[config.mk]
export PLATFORM = ihp-sg13g2
export DESIGN_NAME = ser_tx_piso_flat
export DESIGN_NICKNAME = d
export VERILOG_FILES = /design/src/rtl/ser_tx_piso_if.sv /design/src/rtl/ser_tx_piso.sv /design/src/flat_wrapper.sv
export SDC_FILE = /design/constraint.sdc
export NUM_CORES = 1
export LEC_CHECK = 0
export BUFFER_PORTS_ARGS = -buffer_cell sg13g2_buf_4
export CAP_MARGIN = 20
export CORE_UTILIZATION = 55
export CTS_BUF_LIST = sg13g2_buf_2 sg13g2_buf_4 sg13g2_buf_8
export CTS_CLUSTER_SIZE = 8
export DETAILED_ROUTE_END_ITERATION = 6
export HOLD_SLACK_MARGIN = 0.12
export PLACE_DENSITY = 0.76
export SYNTH_ARGS = -nofsm -noshare
export SYNTH_HDL_FRONTEND = slang
export SYNTH_SLANG_ARGS = --single-unit
[constraint.sdc]
create_clock -name clk -period 1.5 [get_ports clk]
set_clock_uncertainty 0.15 [all_clocks]
set_input_delay 0 -clock clk [delete_from_list [all_inputs] [get_ports clk]]
set_output_delay 0 -clock clk [all_outputs]
set_load 0.01 [all_outputs]
[src/rtl/ser_tx_piso_if.sv]
// ser_tx_piso_if: valid/ready word handshake feeding the serial transmitter.
//   in_data  - word to transmit (master -> slave)
//   in_valid - in_data is valid (master -> slave)
//   in_ready - transmitter FIFO can accept a word (slave -> master)
interface ser_tx_piso_if #(
    parameter int DATA_W = 32
);
    logic [DATA_W-1:0] in_data;
    logic              in_valid;
    logic              in_ready;

    modport master (output in_data, output in_valid, input in_ready);
    modport slave  (input in_data, input in_valid, output in_ready);
endinterface

[src/rtl/ser_tx_piso.sv]
// ser_tx_piso: buffered parallel-in serial-out transmitter with divided clock and frame chip select.
//   clk          - system clock, all logic on posedge
//   rst_n        - asynchronous active-low reset
//   i_bus        - word handshake (in_data/in_valid/in_ready) into the input FIFO
//   o_ser_clk    - serial clock, idles low, slave samples on rising edge
//   o_ser_out    - serial data, changes on ser_clk falling edge or at frame load
//   o_ser_cs_n   - active-low chip select, low for one frame
//   o_frame_done - one-cycle pulse at frame completion
//   o_busy       - FIFO non-empty or frame/gap in progress
//   o_fifo_level - words currently buffered
module ser_tx_piso #(
    parameter int DATA_W     = 32,
    parameter int FIFO_DEPTH = 4,
    parameter int CLK_DIV    = 1,
    parameter int MSB_FIRST  = 1,
    parameter int GAP        = 2
) (
    input  logic                             clk,
    input  logic                             rst_n,
    ser_tx_piso_if.slave                     i_bus,
    output logic                             o_ser_clk,
    output logic                             o_ser_out,
    output logic                             o_ser_cs_n,
    output logic                             o_frame_done,
    output logic                             o_busy,
    output logic [$clog2(FIFO_DEPTH+1)-1:0]  o_fifo_level
);
    localparam int LW = $clog2(FIFO_DEPTH + 1);
    localparam int PW = $clog2(FIFO_DEPTH);
    localparam int BW = $clog2(DATA_W + 1);
    localparam int DW = (CLK_DIV > 1) ? $clog2(CLK_DIV) : 1;
    localparam int GW = (GAP > 2) ? $clog2(GAP - 1) : 1;

    localparam logic [1:0] S_IDLE  = 2'd0;
    localparam logic [1:0] S_SHIFT = 2'd1;
    localparam logic [1:0] S_GAP   = 2'd2;

    logic [DATA_W-1:0] r_mem [FIFO_DEPTH];
    logic [PW-1:0]     r_wr, r_rd;
    logic [LW-1:0]     r_level;
    logic [1:0]        r_state;
    logic [DATA_W-1:0] r_sh;
    logic [BW-1:0]     r_bit;
    logic [DW-1:0]     r_div;
    logic [GW-1:0]     r_gap;
    logic              r_sclk, r_out, r_cs_n, r_done;

    logic              w_push, w_pop, w_div_tc, w_first, w_nbit;
    logic [DATA_W-1:0] w_head, w_next;

    assign i_bus.in_ready = r_level < LW'(FIFO_DEPTH);
    assign w_push   = i_bus.in_valid && i_bus.in_ready;
    assign w_pop    = (r_state == S_IDLE) && (r_level != '0);
    assign w_head   = r_mem[r_rd];
    assign w_first  = (MSB_FIRST != 0) ? w_head[DATA_W-1] : w_head[0];
    assign w_next   = (MSB_FIRST != 0) ? {r_sh[DATA_W-2:0], 1'b0} : {1'b0, r_sh[DATA_W-1:1]};
    assign w_nbit   = (MSB_FIRST != 0) ? w_next[DATA_W-1] : w_next[0];
    assign w_div_tc = r_div == DW'(CLK_DIV - 1);

    assign o_ser_clk    = r_sclk;
    assign o_ser_out    = r_out;
    assign o_ser_cs_n   = r_cs_n;
    assign o_frame_done = r_done;
    assign o_fifo_level = r_level;
    assign o_busy       = (r_state != S_IDLE) || (r_level != '0);

    always_ff @(posedge clk) begin
        if (w_push) r_mem[r_wr] <= i_bus.in_data;
    end

    always_ff @(posedge clk or negedge rst_n) begin
        if (!rst_n) begin
            r_wr    <= '0;
            r_rd    <= '0;
            r_level <= '0;
        end else begin
            if (w_push) r_wr <= r_wr + PW'(1);
            if (w_pop) r_rd <= r_rd + PW'(1);
            r_level <= r_level + LW'(w_push) - LW'(w_pop);
        end
    end

    // The GAP state covers GAP-1 high cycles; the IDLE cycle that pops the
    // next word supplies the last one, so cs_n stays high max(GAP,1) cycles.
    always_ff @(posedge clk or negedge rst_n) begin
        if (!rst_n) begin
            r_state <= S_IDLE;
            r_sh    <= '0;
            r_bit   <= '0;
            r_div   <= '0;
            r_gap   <= '0;
            r_sclk  <= 1'b0;
            r_out   <= 1'b0;
            r_cs_n  <= 1'b1;
            r_done  <= 1'b0;
        end else begin
            r_done <= 1'b0;
            case (r_state)
                S_IDLE: begin
                    if (r_level != '0) begin
                        r_sh    <= w_head;
                        r_out   <= w_first;
                        r_cs_n  <= 1'b0;
                        r_bit   <= BW'(DATA_W);
                        r_div   <= '0;
                        r_sclk  <= 1'b0;
                        r_state <= S_SHIFT;
                    end
                end
                S_SHIFT: begin
                    r_div <= w_div_tc ? '0 : r_div + DW'(1);
                    if (w_div_tc) begin
                        r_sclk <= ~r_sclk;
                        if (!r_sclk) begin
                            r_bit <= r_bit - BW'(1);
                        end else if (r_bit != '0) begin
                            r_sh  <= w_next;
                            r_out <= w_nbit;
                        end else begin
                            r_cs_n  <= 1'b1;
                            r_out   <= 1'b0;
                            r_done  <= 1'b1;
                            r_gap   <= '0;
                            r_state <= (GAP > 1) ? S_GAP : S_IDLE;
                        end
                    end
                end
                S_GAP: begin
                    r_gap <= r_gap + GW'(1);
                    if (r_gap == GW'(GAP - 2)) r_state <= S_IDLE;
                end
                default: r_state <= S_IDLE;
            endcase
        end
    end
endmodule

[src/flat_wrapper.sv]
// flat-port wrapper written by rule: the top's interface ports become plain ports
module ser_tx_piso_flat 
#(
    parameter int DATA_W     = 32,
    parameter int FIFO_DEPTH = 4,
    parameter int CLK_DIV    = 1,
    parameter int MSB_FIRST  = 1,
    parameter int GAP        = 2
)
  (clk, rst_n, o_ser_clk, o_ser_out, o_ser_cs_n, o_frame_done, o_busy, o_fifo_level, i_bus_in_data, i_bus_in_valid, i_bus_in_ready);
  ser_tx_piso_if #(.DATA_W(DATA_W)) i_bus_i ();
  input  logic clk;
  input  logic rst_n;
  output logic o_ser_clk;
  output logic o_ser_out;
  output logic o_ser_cs_n;
  output logic o_frame_done;
  output logic o_busy;
  output logic [$clog2(FIFO_DEPTH+1)-1:0] o_fifo_level;
  input wire logic [$bits(i_bus_i.in_data)-1:0] i_bus_in_data;
  input wire logic [$bits(i_bus_i.in_valid)-1:0] i_bus_in_valid;
  output wire logic [$bits(i_bus_i.in_ready)-1:0] i_bus_in_ready;
  assign i_bus_i.in_data = i_bus_in_data;
  assign i_bus_i.in_valid = i_bus_in_valid;
  assign i_bus_in_ready = i_bus_i.in_ready;
  ser_tx_piso #(.DATA_W(DATA_W), .FIFO_DEPTH(FIFO_DEPTH), .CLK_DIV(CLK_DIV), .MSB_FIRST(MSB_FIRST), .GAP(GAP)) u_core (.clk(clk), .rst_n(rst_n), .i_bus(i_bus_i), .o_ser_clk(o_ser_clk), .o_ser_out(o_ser_out), .o_ser_cs_n(o_ser_cs_n), .o_frame_done(o_frame_done), .o_busy(o_busy), .o_fifo_level(o_fifo_level));
endmodule
Word-level counts from Yosys, hierarchy flattened. Memories as Yosys holds them, arrays and structs flattened. Index checks and enable logic that the tools add are counted.

Register bits after elaboration: 52. Bits in latches: 0. RAM bits: 128. Bits in read-only memories: 0. Output and inout bits: 9. Logic and storage cells: 87. Memories kept: 1.

Memory list: u_core.r_mem (words 4, bits a word 32, rd ports 1, clocked after memory_dff 0, write ports 1, RTL line ser_tx_piso.sv:38) `logic [DATA_W-1:0] r_mem [FIFO_DEPTH];`.

Add/sub/neg operators: 7. Multipliers: 0. Divide/modulo/power cells: 0. Order comparisons: 1. Equal/unequal tests: 9. Shift-type cells: 0. Muxes and demuxes: 39. Bitwise logic cells: 1. Reduce and logical (&&, ||, !) cells: 17.

Operator list (count): 31-bit two-way mux (4); 31-bit one-hot mux with 2 select lines (1); 1-bit two-way mux (19); 6-bit two-way mux (3); 5-bit AND reduction (3); 6-bit one-hot mux with 2 select lines (1); 4-bit AND reduction (3); 2-bit two-way mux (5); 2-bit inequality test, second input constant (5); 1-bit one-hot mux with 2 select lines (5); 2-bit one-hot mux with 3 select lines (1); 2-bit nonzero test (3); 6-bit nonzero test (1); 6-bit by 1-bit subtractor with 6-bit output, second input constant (1); 2-bit by 1-bit adder with 2-bit output, second input constant (2); 2-bit by 1-bit inequality test with 1-bit output, second input constant (2); 3-bit by 1-bit adder with 3-bit output (1); 3-bit < comparator, second input constant (1); 3-bit AND reduction (1); 3-bit nonzero test (1); 3-bit by 1-bit subtractor with 3-bit output (1); 1-bit adder, second input constant (2); 2-bit by 1-bit == test with 1-bit output, second input constant (1); 2-bit == test, second input constant (1); 5 further kinds (6).

Longest topological paths before layout. Gate-level depths: netlist (run 1).

Word-level depth: 5. Mapped depth: 8. Gate-level depth less buffers: 4.

Worst setup path after synthesis (run 1). OpenSTA, ideal clock, no wires.

Path type: flip-flop to flip-flop. From: register u_core.r_level[2] (netlist: u_core.o_fifo_level[2]). To: memory u_core.r_mem[0][6]. Arrival time: 0.907 ns. Slack: 0.322 ns. Stages on the path, launching flop included: 7. Path buffers: 2. Clock period less this slack: 1.178 ns. Cell sequence: dfrbpq_1 buf_8 inv_4 nand2_2 nor3_2 buf_8 mux2_1.

Longest elaborated chain between the ends: 4.

RTL lines: from (decl) (RTL line ser_tx_piso.sv:40) `logic [LW-1:0] r_level;`; from (signal assigned) (RTL line ser_tx_piso.sv:79) `r_level <= r_level + LW'(w_push) - LW'(w_pop);`; 3-bit < comparator (RTL line ser_tx_piso.sv:51) `assign i_bus.in_ready = r_level < LW'(FIFO_DEPTH);`; via i_bus_in_ready (RTL line flat_wrapper.sv:22) `output wire logic [$bits(i_bus_i.in_ready)-1:0] i_bus_in_ready;`; 1-bit logical AND (RTL line ser_tx_piso.sv:52) `assign w_push = i_bus.in_valid && i_bus.in_ready;`; 1-bit two-way mux (RTL line ser_tx_piso.sv:68) `if (w_push) r_mem[r_wr] <= i_bus.in_data;`; 1-bit two-way mux (not written as such) (RTL line ser_tx_piso.sv:68); to (decl) (RTL line ser_tx_piso.sv:38).

The timed path passes the listed nets, and every way through them passes these cells.

Final worst setup path (run 1).
From: register u_core.r_state[1]. To: register u_core.r_sh[23].

Longest elaborated chain between the ends: 3. Elaborated cells between the ends (all ways): 9.

RTL lines: from (decl) (RTL line ser_tx_piso.sv:41) `logic [1:0] r_state;`; from (signal assigned) (RTL line ser_tx_piso.sv:124) `r_state <= (GAP > 1) ? S_GAP : S_IDLE;`; 2-bit by 1-bit == test with 1-bit output or 2-bit zero test (tied branches) (RTL line ser_tx_piso.sv:98) `case (r_state)`; 2-bit inequality test (no source line), or another cell as far along; 5-bit AND reduction (no source line); to (signal assigned) (RTL line ser_tx_piso.sv:101) `r_sh <= w_head;`; to (signal assigned) (RTL line ser_tx_piso.sv:117) `r_sh <= w_next;`; to (decl) (RTL line ser_tx_piso.sv:42) `logic [DATA_W-1:0] r_sh;`.

Several ways; a longest one is shown, not always the timed one. A chain may end at the register's enable or synchronous reset.

==> key figures, run 1 <==
Status
  – Run status: finished with violations
  – Violations in the final reports: max-fanout violations

Synth
  – Part of the Yosys area used for sequential elements: 57.50%
  – Flip-flop and latch count after synthesis: about 180
  – Syn Inst Count: 664
  – Count of distinct cell types in the synthesized netlist: 35
  – Top FF cell, synth: dfrbpq_1
  – Synthesized cell area: approximately 15000 µm²
  – Synthesis warning total: 1
  – Average cell area after synthesis: 22.97 µm²

Clocking
  – Root buffer selected by CTS: buf_8
  – TritonCTS clock tree: done
  – Clock-pin slew on the worst setup and hold paths: about 0.030 ns
  – # H-tree levels: 5
  – Buffer depth of the longest clock path: 3
  – Post-CTS Setup Inserts: 0
  – CTS sink count: approximately 180
  – Number of CTS-inserted buffers: 49
  – Later-pin clock latency in the skew report: a little over 0.3 ns

Drt
  – Routed WL: approximately 26000 µm
  – Total number of vias: between 5000 and 6000
  – Number of design-rule violations left by the first detailed-router iteration: 273
  – Metal4 routed WL: about 430 µm
  – DRT Metal2 WL: around 14000 µm
  – Vias per cell: 5.828
  – Number of detailed-routing iterations run before antenna repair: 4
  – Post-DRT Antenna Nets: 0
  – Post-detailed-route wirelength per cell: 25.88 µm
  – DRC violations left: 0
  – Routed wl Metal3: between 10000 and 15000 µm

Critical path
  – Logic depth of the worst register-to-register path: 7
  – Category of the worst setup path launch point: flop
  – Startpoint of the worst register-to-register path: u_core.r_state[1]
  – Endpoint class of the critical path: flop
  – Arrival time of the worst setup path: between 1 and 1.5 ns
  – Req. time, crit path: around 1.5 ns
  – Maximum net fanout on the critical path: 8
  – Launch point of the worst path: u_core.r_state[1]
  – Type of the setup path with the least slack: reg2reg

Floorplan
  – Initial Util: 56.50%
  – Well tap count: 0
  – Die outline height: 201.5 µm
  – Rows: 43
  – Number of primary I/O pins: 44
  – Die outline width: between 200 and 250 µm
  – Area of the core region: about 27000 µm²
  – Floorplan die area: 40610 µm²

Global route
  – GRT Resource Usage Total: roughly 8.8%
  – Gr ovfl total: 0
  – Antenna violations before repair: 0
  – Via count of the first global-routing pass: approximately 6300
  – First-pass GRT wire length: around 41000 µm
  – Pin count of the biggest net entering global routing: 17

Timing
  – Final hold violation count: 0
  – Post-layout min period: roughly 1.4 ns
  – Slew HR: 89.38%
  – F_max: between 700 and 800 MHz
  – Setup TNS: 0 ns
  – Count of pins over their slew limit: 0
  – RSZ-0062 raised after global routing: no
  – Number of max-fanout violations in the final report: 1
  – Number of failing setup endpoints in the final timing report: 0
  – Final period util: 92.63%
  – Least-Margin Pin Slew: between 0.2 and 0.3 ns

Pwr
  – Clock Power Share: between 30% and 40%
  – Proportion of total power due to net switching: between 10% and 20%
  – Sequential share of power: 61.4%
  – Internal power consumption: 9.003 mW
  – PnR Total Power: around 10 mW
  – PD cells: between 500 and 600 nW/µm²
  – Comb power frac: 2.4%
  – Leakage power total: around 640 nW
  – Switching power total: ~1.5 mW
  – Worst VDD drop: between 0.007 and 0.008 V

Layout
  – Commonest cells after routing, fill and taps aside: 179 x dfrbpq_1, 160 x mux2_1, 128 x tiehi
  – Fraction of final layout cells sized beyond drive strength 1: between 10 and 15%
  – Commonest non-fill, non-tap cell in the layout: dfrbpq_1
  – P&R area growth vs syn: 25.60%
  – Antenna fix cells: 0
  – Nets: 1021
  – Cell Count, Final, Fillers Out: approximately 1000

Placement
  – Weighted congestion reported at the end of routability-driven placement: 0.4660
  – Sum of net half-perimeters after detailed placement: between 15000 and 20000 µm
  – Total of buffers placed on input and output ports: 43
  – Placed Cells incl. Taps: 865

Min path
  – Hold Path Class: in2reg
  – Hold path startpoint: i_bus_in_data[28]
  – Hold Path Stages: 3

Run
  – Max Cap Viol: 0
-- metal layers --
metal   vias to the layer above  share of wire, %  global-route usage [%]
Metal1                     3048                 -                       -
Metal2                     2668                55                   22.47
Metal3                       92                43                   13.67
Metal4                        3               1.7                       0
Metal5                        -             0.078                       0
-- per-stage QoR --
stage / area (µm²) / utilization [%] / setup WS, ns / hold WS, ns
detailed placement: 16780 / 62.17 / 0.09405 / 0.05725
global route: 19160 / 70.96 / 0.004193 / 0.1235
finish: 19160 / 70.96 / 0.1106 / 0.1369
floorplan: 16170 / - / 0.3218 / -0.05299
global placement: 16780 / 62.17 / 0.1378 / 0.05436
CTS: 19040 / 70.53 / 0.07626 / 0.1206
-- final cells by class --
| cell class | count | area (µm²) |
|---|---|---|
| Clock buffer | 49 | 1156 |
| Sequential cell | 179 | 8769 |
| Clock inverter | 13 | 70.76 |
| Tie cell | 128 | 929.0 |
| Timing Repair Buffer | 194 | 2586 |
| Fill cell | 1124 | 7838 |
| Inverter | 6 | 38.10 |
| Multi-Input combinational cell | 428 | 5608 |
-- cells by family after synthesis --
group / count (synthesis) / synth area share, %
compound gates: 114 / 7.982
simple gates: 147 / 8.780
mux: 162 / 19.53
other cells: 1 / 0.04759
buf+inv: 56 / 5.686
xor+xnor: 5 / 0.4759
flops: 179 / 57.50
-- sequential cells by signal (all words and copies together), names as in the netlist --
name,cells
u_core.o_fifo_level,3
u_core.r_state,2
u_core.r_bit,6
u_core.r_sh,31
u_core.r_wr,2
u_core.r_gap,1
u_core.o_ser_clk,1
u_core.o_ser_cs_n,1
u_core.o_frame_done,1
u_core.r_mem,128
u_core.r_rd,2
u_core.o_ser_out,1
-- final timing paths --
kind	end	slack, ns
worst min-delay path	u_core.r_mem[1][28]	0.14
worst max register to register	u_core.r_sh[23]	0.11
max in group asynchronous	u_core.r_sh[17]	0.22
worst min register to register	u_core.o_ser_cs_n	0.15
min in group asynchronous	u_core.r_bit[2]	0.49
worst max-delay path	u_core.r_sh[23]	0.11
-- critical path, stage by stage, from the launching register on --
cell      delay, ns
dfrbpq_1       0.22
nand2b_1       0.10
buf_2          0.13
buf_1          0.18
buf_2          0.16
nor2_1         0.05
a221oi_1       0.13
mux2_1         0.15
-- synthesized netlist by cell type (2+ instances only) --
cell type  instances  share of area [%]
and3_1             2               0.17
mux4_1             2               0.50
a221oi_1          30                2.9
and2_1             4               0.24
nor2_2             3               0.21
nor2b_2            2               0.17
a21oi_1            7               0.42
buf_2              4               0.24
mux2_1           160                 19
buf_4              4               0.38
dfrbpq_1         179                 57
nand2b_1          64                3.8
nor3_2             4               0.43
a21o_1             4               0.33
nand2_2            4               0.29
inv_1              5               0.18
nor2b_1            3               0.18
nor3_1            10               0.59
nor2_1            37                1.8
nand2_1            4               0.19
buf_1             17               0.81
o21ai_1           70                4.2
a22oi_1            3               0.21
nand3_1            5               0.30
buf_8             24                3.7
xnor2_1            4               0.38
-- power groups by stage --
| stage | combinational (mW) | clock, mW | sequential [mW] |
|---|---|---|---|
| after detailed placement | 0.132 | 0 | 6.50 |
| after global placement | 0.128 | 0 | 6.50 |
| final | 0.250 | 3.80 | 6.44 |
| after CTS | 0.233 | 3.84 | 6.44 |
| after global routing | 0.273 | 4.06 | 6.44 |
| after floorplan | 0.0333 | 0 | 6.50 |
-- what timing repair did --
action / in CTS / in global routing
endpoints found under the hold margin: 165 / 24
setup endpoints to repair: 0 / 11
gates resized for setup: 0 / 2
hold buffers: 63 / 7
Note: power is estimated with default switching activity, not from simulation.
==> run 2, diff against run 1 <==
--- a/config.mk
+++ b/config.mk
@@ -5,6 +5,7 @@
 export SDC_FILE = /design/constraint.sdc
 export NUM_CORES = 1
 export LEC_CHECK = 0
+export ABC_AREA = 1
 export BUFFER_PORTS_ARGS = -buffer_cell sg13g2_buf_4
 export CAP_MARGIN = 20
 export CORE_UTILIZATION = 55
==> run 2 against run 1 <==
Net effect: the run still ends with max-fanout violations unresolved; via count rose by 22%; hold slack about the same; final area up 1.8%; power is 41% higher; area after synthesis grew 3.7%.
==> key figures, run 2 <==
Synth
  – Synthesis warning total: 1 (unchanged)
  – Count of distinct cell types in the synthesized netlist: 25 (-29%)
  – Top cell type's share of synthesized area: 55.43% (-2.1 points)
  – Part of the Yosys area used for sequential elements: 55.43% (-2.1 points)
  – Synthesized cell area: 15820 µm² (+3.7%)
  – Average cell area after synthesis: 15.66 µm² (-32%)
  – Syn Inst Count: 1010 (+52%)
  – Cells taking the most area after synthesis: dfrbpq_1 55%, nand2_1 16%, o21ai_1 8.0%
  – Library cell occupying the most area in the post-synthesis netlist: dfrbpq_1
  – Flip-flop and latch count after synthesis: 179 (unchanged)
  – Top FF cell, synth: dfrbpq_1
  – Most frequently used cell type in the post-synthesis netlist: nand2_1
  – Ranking of synthesized cells by instance count: 340 x nand2_1, 179 x dfrbpq_1, 140 x o21ai_1, 100 x nand3_1, 92 x nand2_2

Global route
  – Gr ovfl total: 0 (unchanged)
  – Antenna violations before repair: 0 (unchanged)
  – First-pass GRT wire length: 45050 µm (+8.8%)
  – Via count of the first global-routing pass: 7401 (+17%)
  – GRT Resource Usage Total: 9.017% (+0.21 points)
  – Pin count of the biggest net entering global routing: 17 (unchanged)

Clocking
  – Post-CTS Setup Inserts: 0 (unchanged)
  – Root buffer selected by CTS: buf_8
  – Clock-pin slew on the worst setup and hold paths: 0.03 ns (about the same)
  – CTS sink count: 179 (unchanged)
  – Number of CTS-inserted buffers: 49 (unchanged)
  – # H-tree levels: 5 (unchanged)
  – Later-pin clock latency in the skew report: 0.31 ns (about the same)
  – Buffer depth of the longest clock path: 3 (unchanged)
  – TritonCTS clock tree: done

Timing
  – Number of max-fanout violations in the final report: 1 (unchanged)
  – Post-layout min period: 1.409 ns (+0.01926 ns)
  – Least-Margin Pin Slew: 0.2691 ns (+0.002953 ns)
  – Number of failing setup endpoints in the final timing report: 0 (unchanged)
  – Setup TNS: 0 ns (unchanged)
  – Final worst setup slack: 0.09134 ns (-0.01926 ns)
  – Count of pins over their slew limit: 0 (unchanged)
  – Final period util: 93.91% (+1.3 points)
  – Final hold violation count: 0 (unchanged)
  – RSZ-0062 raised after global routing: no
  – Slew HR: 89.27% (-0.12 points)
  – F_max: 709.9 MHz (-1.4%)

Critical path
  – Combined buffer and inverter count along the critical path: 4 (+1)
  – CP dominant cell by count: nand2_2
  – Category of the worst setup path launch point: flop
  – Maximum net fanout on the critical path: 8 (unchanged)
  – Cell at the slowest stage of the critical path: dfrbpq_1
  – Peak per-stage delay on the critical path: 0.23 ns (about the same)
  – Arrival time of the worst setup path: 1.45 ns (+0.02 ns)
  – Type of the setup path with the least slack: reg2reg
  – Cell chain of the critical path: nor2_1 -> inv_1 -> nor2_2 -> nor3_2 -> nand2_2 -> buf_8 -> inv_8 -> buf_1 -> nand2_2 -> nand2_2
  – Family with the most delay on the worst path: simple AND/OR/NAND/NOR gates
  – Req. time, crit path: 1.54 ns (about the same)
  – Endpoint class of the critical path: flop

Drt
  – Number of detailed-routing iterations run before antenna repair: 4 (unchanged)
  – Total number of vias: 7106 (+22%)
  – DRC violations left: 0 (unchanged)
  – Post-DRT Antenna Nets: 0 (unchanged)
  – Number of design-rule violations left by the first detailed-router iteration: 312 (+14%)
  – Vias per cell: 5.335 (-8.5%)
  – Post-detailed-route wirelength per cell: 20.56 µm (-21%)
  – Routed WL: 27380 µm (+6.1%)

Floorplan
  – Die outline height: 204.6 µm (+1.5%)
  – Die outline width: 204.6 µm (+1.5%)
  – Well tap count: 0 (unchanged)
  – Floorplan die area: 41860 µm² (+3.1%)
  – Rows: 44 (+2.3%)
  – Number of primary I/O pins: 44 (unchanged)
  – Initial Util: 56.30% (-0.20 points)
  – Area of the core region: 28100 µm² (+4.1%)

Placement
  – Total of buffers placed on input and output ports: 43 (unchanged)
  – Worst setup slack before clock tree synthesis: 0.08320 ns (-0.01085 ns)
  – Placed Cells incl. Taps: 1235 (+43%)
  – Weighted congestion reported at the end of routability-driven placement: 0.4615 (-0.97%)
  – Sum of net half-perimeters after detailed placement: 19890 µm (+7.6%)

Run
  – Max Cap Viol: 0 (unchanged)

Layout
  – Fraction of final layout cells sized beyond drive strength 1: 16.74% (+2.3 points)
  – Cell Count, Final, Fillers Out: 1332 (+34%)
  – P&R area growth vs syn: 23.24%
  – Largest register by flop count: u_core.r_mem
  – Max FFs per register: 128 (unchanged)
  – Commonest cells after routing, fill and taps aside: 340 x nand2_1, 178 x dfrbpq_1, 140 x o21ai_1
  – Layout fillers: 1375 (+22%)
  – Commonest non-fill, non-tap cell in the layout: nand2_1
  – Antenna fix cells: 0 (unchanged)
  – Nets: 1356 (+33%)
  – Regs by FF count: u_core.r_mem (128), u_core.r_sh (31), u_core.r_bit (6)

Pwr
  – PD cells: 761.7 nW/µm² (+39%)
  – Leakage power total: 653.9 nW (+2.3%)
  – Worst VDD drop: 0.02552 V (+250%)

Status
  – Violations in the final reports: max-fanout violations
  – Run status: finished with violations

Min path
  – Hold Path Class: reg2reg
## run 2: changes by cell type after synthesis, moves of 20 or more
cell,delta
a221oi_1,-30
buf_2,+23
buf_8,-20
inv_1,+52
mux2_1,-160
nand2_1,+336
nand2_2,+88
nand2b_1,-62
nand3_1,+95
nor2_1,-26
o21ai_1,+70
## run 2: metal layers
| metal | global-route usage [%] | vias up | wire length (µm) |
|---|---|---|---|
| Metal4 | 0.03187 | 0 | 554 |
| Metal5 | 0 | - | 0 |
| Metal2 | 22.66 | 3111 | 14970 |
| Metal1 | - | 3887 | - |
| Metal3 | 14.26 | 108 | 11860 |
## run 2: logic make-up (layout without fill, tap and decap cells)
group | count (synthesis) | after routing | share of synthesized area [%]
simple gates | 553 | 553 | 28.86
xor+xnor | 7 | 7 | 0.6423
compound gates | 148 | 148 | 8.522
other cells | 1 | 128 | 0.04588
buf+inv | 122 | 317 | 6.503
flops | 179 | 179 | 55.43
## run 2: layout make-up
class,instances,area (µm²),area share [%]
Sequential cell,179,8771,44.99
Clock inverter,13,70.76,0.3630
Tie cell,128,929.0,4.765
Inverter,59,337.5,1.731
Multi-Input combinational cell,708,6015,30.85
Timing Repair Buffer,196,2217,11.37
Clock buffer,49,1156,5.928
## run 2: timing repair
action | in CTS | in global routing
hold buffers | 35 | 0
gates resized for setup | 0 | 2
hold endpoints to repair | 161 | 0
endpoints found under the setup margin | 0 | 6
## run 2: worst paths after layout
check	startpoint	end	slack [ns]	depth (start not counted)
min	u_core.r_mem[2][18]	u_core.r_mem[2][18]	0.14	2
max reg2reg	u_core.r_state[1]	u_core.r_sh[13]	0.09	10
max	u_core.r_state[1]	u_core.r_sh[13]	0.09	10
min reg2reg	u_core.r_mem[2][18]	u_core.r_mem[2][18]	0.14	2
min in group asynchronous	rst_n	u_core.o_ser_clk	0.29	3
max in group asynchronous	rst_n	u_core.r_sh[8]	0.55	4
## run 2: tightest hold or removal path, stage by stage, from the launching register on
cell	delay, ns
dfrbpq_1	0.18
nand2_1	0.04
o21ai_1	0.04
## run 2: metrics by stage
| stage | utilization [%] | total power [mW] | hold WS (ns) | area, µm² |
|---|---|---|---|---|
| floorplan | - | 10.39 | -0.05299 | 16740 |
| finish | 69.38 | 14.85 | 0.1369 | 19500 |
| global route | 69.38 | 15.48 | 0.1279 | 19500 |
| global placement | 62.96 | 10.88 | 0.05988 | 17690 |
| CTS | 69.36 | 14.90 | 0.1290 | 19490 |
| detailed placement | 62.96 | 11.00 | 0.06004 | 17690 |
## run 2: power by group
group | switching, mW | total [mW] | internal [mW]
Clock | 1.41 | 3.83 | 2.42
Sequential | 0.564 | 9.29 | 8.72
Combinational | 0.918 | 1.73 | 0.817
==> run 3, diff against run 2 <==
--- a/config.mk
+++ b/config.mk
@@ -14,6 +14,7 @@
 export DETAILED_ROUTE_END_ITERATION = 6
 export HOLD_SLACK_MARGIN = 0.12
 export PLACE_DENSITY = 0.76
+export REMOVE_ABC_BUFFERS = 1
 export SYNTH_ARGS = -nofsm -noshare
 export SYNTH_HDL_FRONTEND = slang
 export SYNTH_SLANG_ARGS = --single-unit
==> run 3 against run 2 <==
Net effect: the run still ends with max-fanout violations unresolved; combinational power fell by 2%; power fell by 0.31%; routed wire length about the same; via count grew 0.34%; setup slack gained 0.038 ns.
==> key figures, run 3 (synthesis gave the netlist of run 2 again) <==
Drt
  – DRC violations left: 0 (unchanged)
  – Number of design-rule violations left by the first detailed-router iteration: 368 (+18%)
  – Post-DRT Antenna Nets: 0 (unchanged)
  – Vias per cell: 5.353 (+0.34%)
  – Total number of vias: 7130 (+0.34%)
  – Number of detailed-routing iterations run before antenna repair: 4 (unchanged)
  – Post-detailed-route wirelength per cell: 20.56 µm (about the same)
  – Routed WL: 27380 µm (about the same)

Min path
  – Hold Path Stages: 2 (unchanged)
  – Terminating pin of the worst hold path: u_core.r_mem[1][11]
  – Hold Path Class: reg2reg
  – Hold path startpoint: u_core.r_mem[1][11]

Clocking
  – Later-pin clock latency in the skew report: 0.31 ns (about the same)
  – Clock-pin slew on the worst setup and hold paths: 0.03 ns (about the same)
  – CTS sink count: 179 (unchanged)
  – # H-tree levels: 5 (unchanged)
  – Root buffer selected by CTS: buf_8
  – Number of CTS-inserted buffers: 49 (unchanged)
  – TritonCTS clock tree: done
  – Buffer depth of the longest clock path: 3 (unchanged)

Pwr
  – PD cells: 759.7 nW/µm² (-0.26%)
  – Switching power total: 2.858 mW (-1.2%)
  – Leakage power total: 656.3 nW (+0.37%)
  – Sequential share of power: 62.6% (about the same)
  – Internal power consumption: 11.94 mW (-0.11%)
  – Comb power frac: 11.4% (-0.3 points)
  – Worst VDD drop: 0.01539 V (-40%)
  – Proportion of total power due to net switching: 19.31% (-0.17 points)
  – Clock Power Share: 25.9% (about the same)

Critical path
  – Startpoint of the worst register-to-register path: u_core.r_rd[1]
  – Req. time, crit path: 1.54 ns (about the same)
  – Arrival time of the worst setup path: 1.41 ns (-0.04 ns)
  – Setup slack of the most critical reg-to-reg path: 0.13 ns (+0.04 ns)
  – Logic depth of the worst register-to-register path: 7 (-3)
  – Maximum net fanout on the critical path: 8 (unchanged)
  – Endpoint class of the critical path: flop
  – Type of the setup path with the least slack: reg2reg
  – FF-to-FF End: u_core.r_sh[3]
  – Category of the worst setup path launch point: flop

Layout
  – Max FFs per register: 128 (unchanged)
  – Layout fillers: 1358 (-1.2%)
  – Antenna fix cells: 0 (unchanged)
  – Cell area after layout: 19480 µm² (about the same)
  – Combined area of the multi-input logic cells: 6015 µm² (unchanged)
  – Fraction of final layout cells sized beyond drive strength 1: 16.44% (-0.30 points)
  – Commonest non-fill, non-tap cell in the layout: nand2_1
  – Nets: 1356 (unchanged)
  – P&R area growth vs syn: 23.17% (about the same)
  – Largest register by flop count: u_core.r_mem
  – Regs by FF count: u_core.r_mem (128), u_core.r_sh (31), u_core.r_bit (6)
  – Commonest cells after routing, fill and taps aside: 340 x nand2_1, 179 x dfrbpq_1, 140 x o21ai_1
  – Area taken by flip-flops and latches: 8769 µm² (about the same)

Timing
  – F_max: 729.8 MHz (+2.8%)
  – Post-layout min period: 1.370 ns (-0.03847 ns)
  – Least-Margin Pin Slew: 0.2728 ns (+0.003639 ns)
  – Final period util: 91.35% (-2.6 points)
  – Setup TNS: 0 ns (unchanged)
  – Final hold violation count: 0 (unchanged)
  – Final worst setup slack: 0.1298 ns (+0.03847 ns)
  – Number of max-fanout violations in the final report: 1 (unchanged)
  – RSZ-0062 raised after global routing: no
  – Slew HR: 89.12% (-0.15 points)
  – Number of failing setup endpoints in the final timing report: 0 (unchanged)
  – Count of pins over their slew limit: 0 (unchanged)

Global route
  – First-pass GRT wire length: 44380 µm (-1.5%)
  – Metal4 Resource Use GR: 0.03187% (unchanged)
  – Fraction of Metal3 tracks used by global routing: 13.59% (-0.67 points)
  – Peak-usage layer in the global routing report: Metal2
  – Gr ovfl total: 0 (unchanged)
  – Via count of the first global-routing pass: 7280 (-1.6%)
  – GRT Resource Usage Total: 8.936% (-0.082 points)
  – Antenna violations before repair: 0 (unchanged)
  – Grt Metal2 use: 23.15% (+0.49 points)
  – Pin count of the biggest net entering global routing: 17 (unchanged)

Placement
  – Placed cell area: 17690 µm² (about the same)
  – Weighted congestion reported at the end of routability-driven placement: 0.4810 (+4.2%)
  – Worst setup slack before clock tree synthesis: 0.1182 ns (+0.03498 ns)
  – Sum of net half-perimeters after detailed placement: 20250 µm (+1.8%)
  – Total of buffers placed on input and output ports: 43 (unchanged)

Floorplan
  – Rows: 44 (unchanged)
  – Initial Util: 56.30% (unchanged)
  – Well tap count: 0 (unchanged)
  – Die outline height: 204.6 µm (unchanged)
  – Area of the core region: 28100 µm² (unchanged)
  – Die outline width: 204.6 µm (unchanged)
  – Number of primary I/O pins: 44 (unchanged)
  – Floorplan die area: 41860 µm² (unchanged)

Status
  – Violations in the final reports: max-fanout violations
  – Run status: finished with violations

Run
  – Max Cap Viol: 0 (unchanged)
[run 3: layout make-up]
type                    instances  area share (%)
inverters                      59           1.723
repair buffers                196           11.34
clock buffers                  49           5.932
tie cells                     128           4.768
clock inverters                13          0.3632
multi-input cells             708           30.87
flip-flops and latches        179           45.00
[run 3: how the worst max path moves through the flow]
| stage | to | depth (start not counted) | slack [ns] | startpoint |
|---|---|---|---|---|
| floorplan | u_core.r_mem[1][0] | 5 | -0.77 | u_core.o_fifo_level[2] |
| global placement | u_core.r_sh[3] | 7 | 0.13 | u_core.r_rd[1] |
| CTS | u_core.r_sh[3] | 7 | 0.12 | u_core.r_rd[1] |
| detailed placement | u_core.r_sh[3] | 7 | 0.12 | u_core.r_rd[1] |
| global route | u_core.r_sh[3] | 7 | 0.009 | u_core.r_rd[1] |
| finish | u_core.r_sh[3] | 7 | 0.13 | u_core.r_rd[1] |
[run 3: critical path, cell delays in order (launching register included)]
cell and delay, ns:
dfrbpq_1 0.24, inv_1 0.17, buf_1 0.22, nand3_1 0.19, nand3_1 0.10, nand2_1 0.09
nand2_2 0.05, nand2_2 0.04
[run 3: per-stage QoR]
| step | hold WS [ns] | power (mW) | utilization, % | cells |
|---|---|---|---|---|
| 2_1_floorplan | -0.05299 | 10.36 | - | 1074 |
| 3_3_place_gp | 0.08523 | 10.81 | 62.95 | 1234 |
| 3_5_place_dp | 0.08227 | 10.94 | 62.95 | 1234 |
| 4_1_cts | 0.1277 | 14.82 | 69.29 | 1330 |
| 5_1_grt | 0.1264 | 15.40 | 69.34 | 1332 |
| 6_report | 0.1364 | 14.80 | 69.34 | 1332 |
[run 3: timing repair]
item	CTS	global route
hold buffers	34	0
resized for setup	0	0
setup endpoints to repair	0	2
hold endpoints to repair	160	0
setup buffers	0	2
[run 3: per-layer routing]
layer / vias to the layer above / wire length, µm
Metal5: - / 0
Metal4: 0 / 824
Metal1: 3871 / -
Metal2: 3133 / 14970
Metal3: 126 / 11590
[run 3: power by group through the flow]
| stage | Sequential, mW | Combinational [mW] | Clock, mW |
|---|---|---|---|
| 2_1_floorplan | 9.16 | 1.20 | 0 |
| 3_3_place_gp | 9.29 | 1.52 | 0 |
| 3_5_place_dp | 9.32 | 1.62 | 0 |
| 4_1_cts | 9.28 | 1.69 | 3.85 |
| 5_1_grt | 9.38 | 1.95 | 4.07 |
| 6_report | 9.27 | 1.69 | 3.83 |
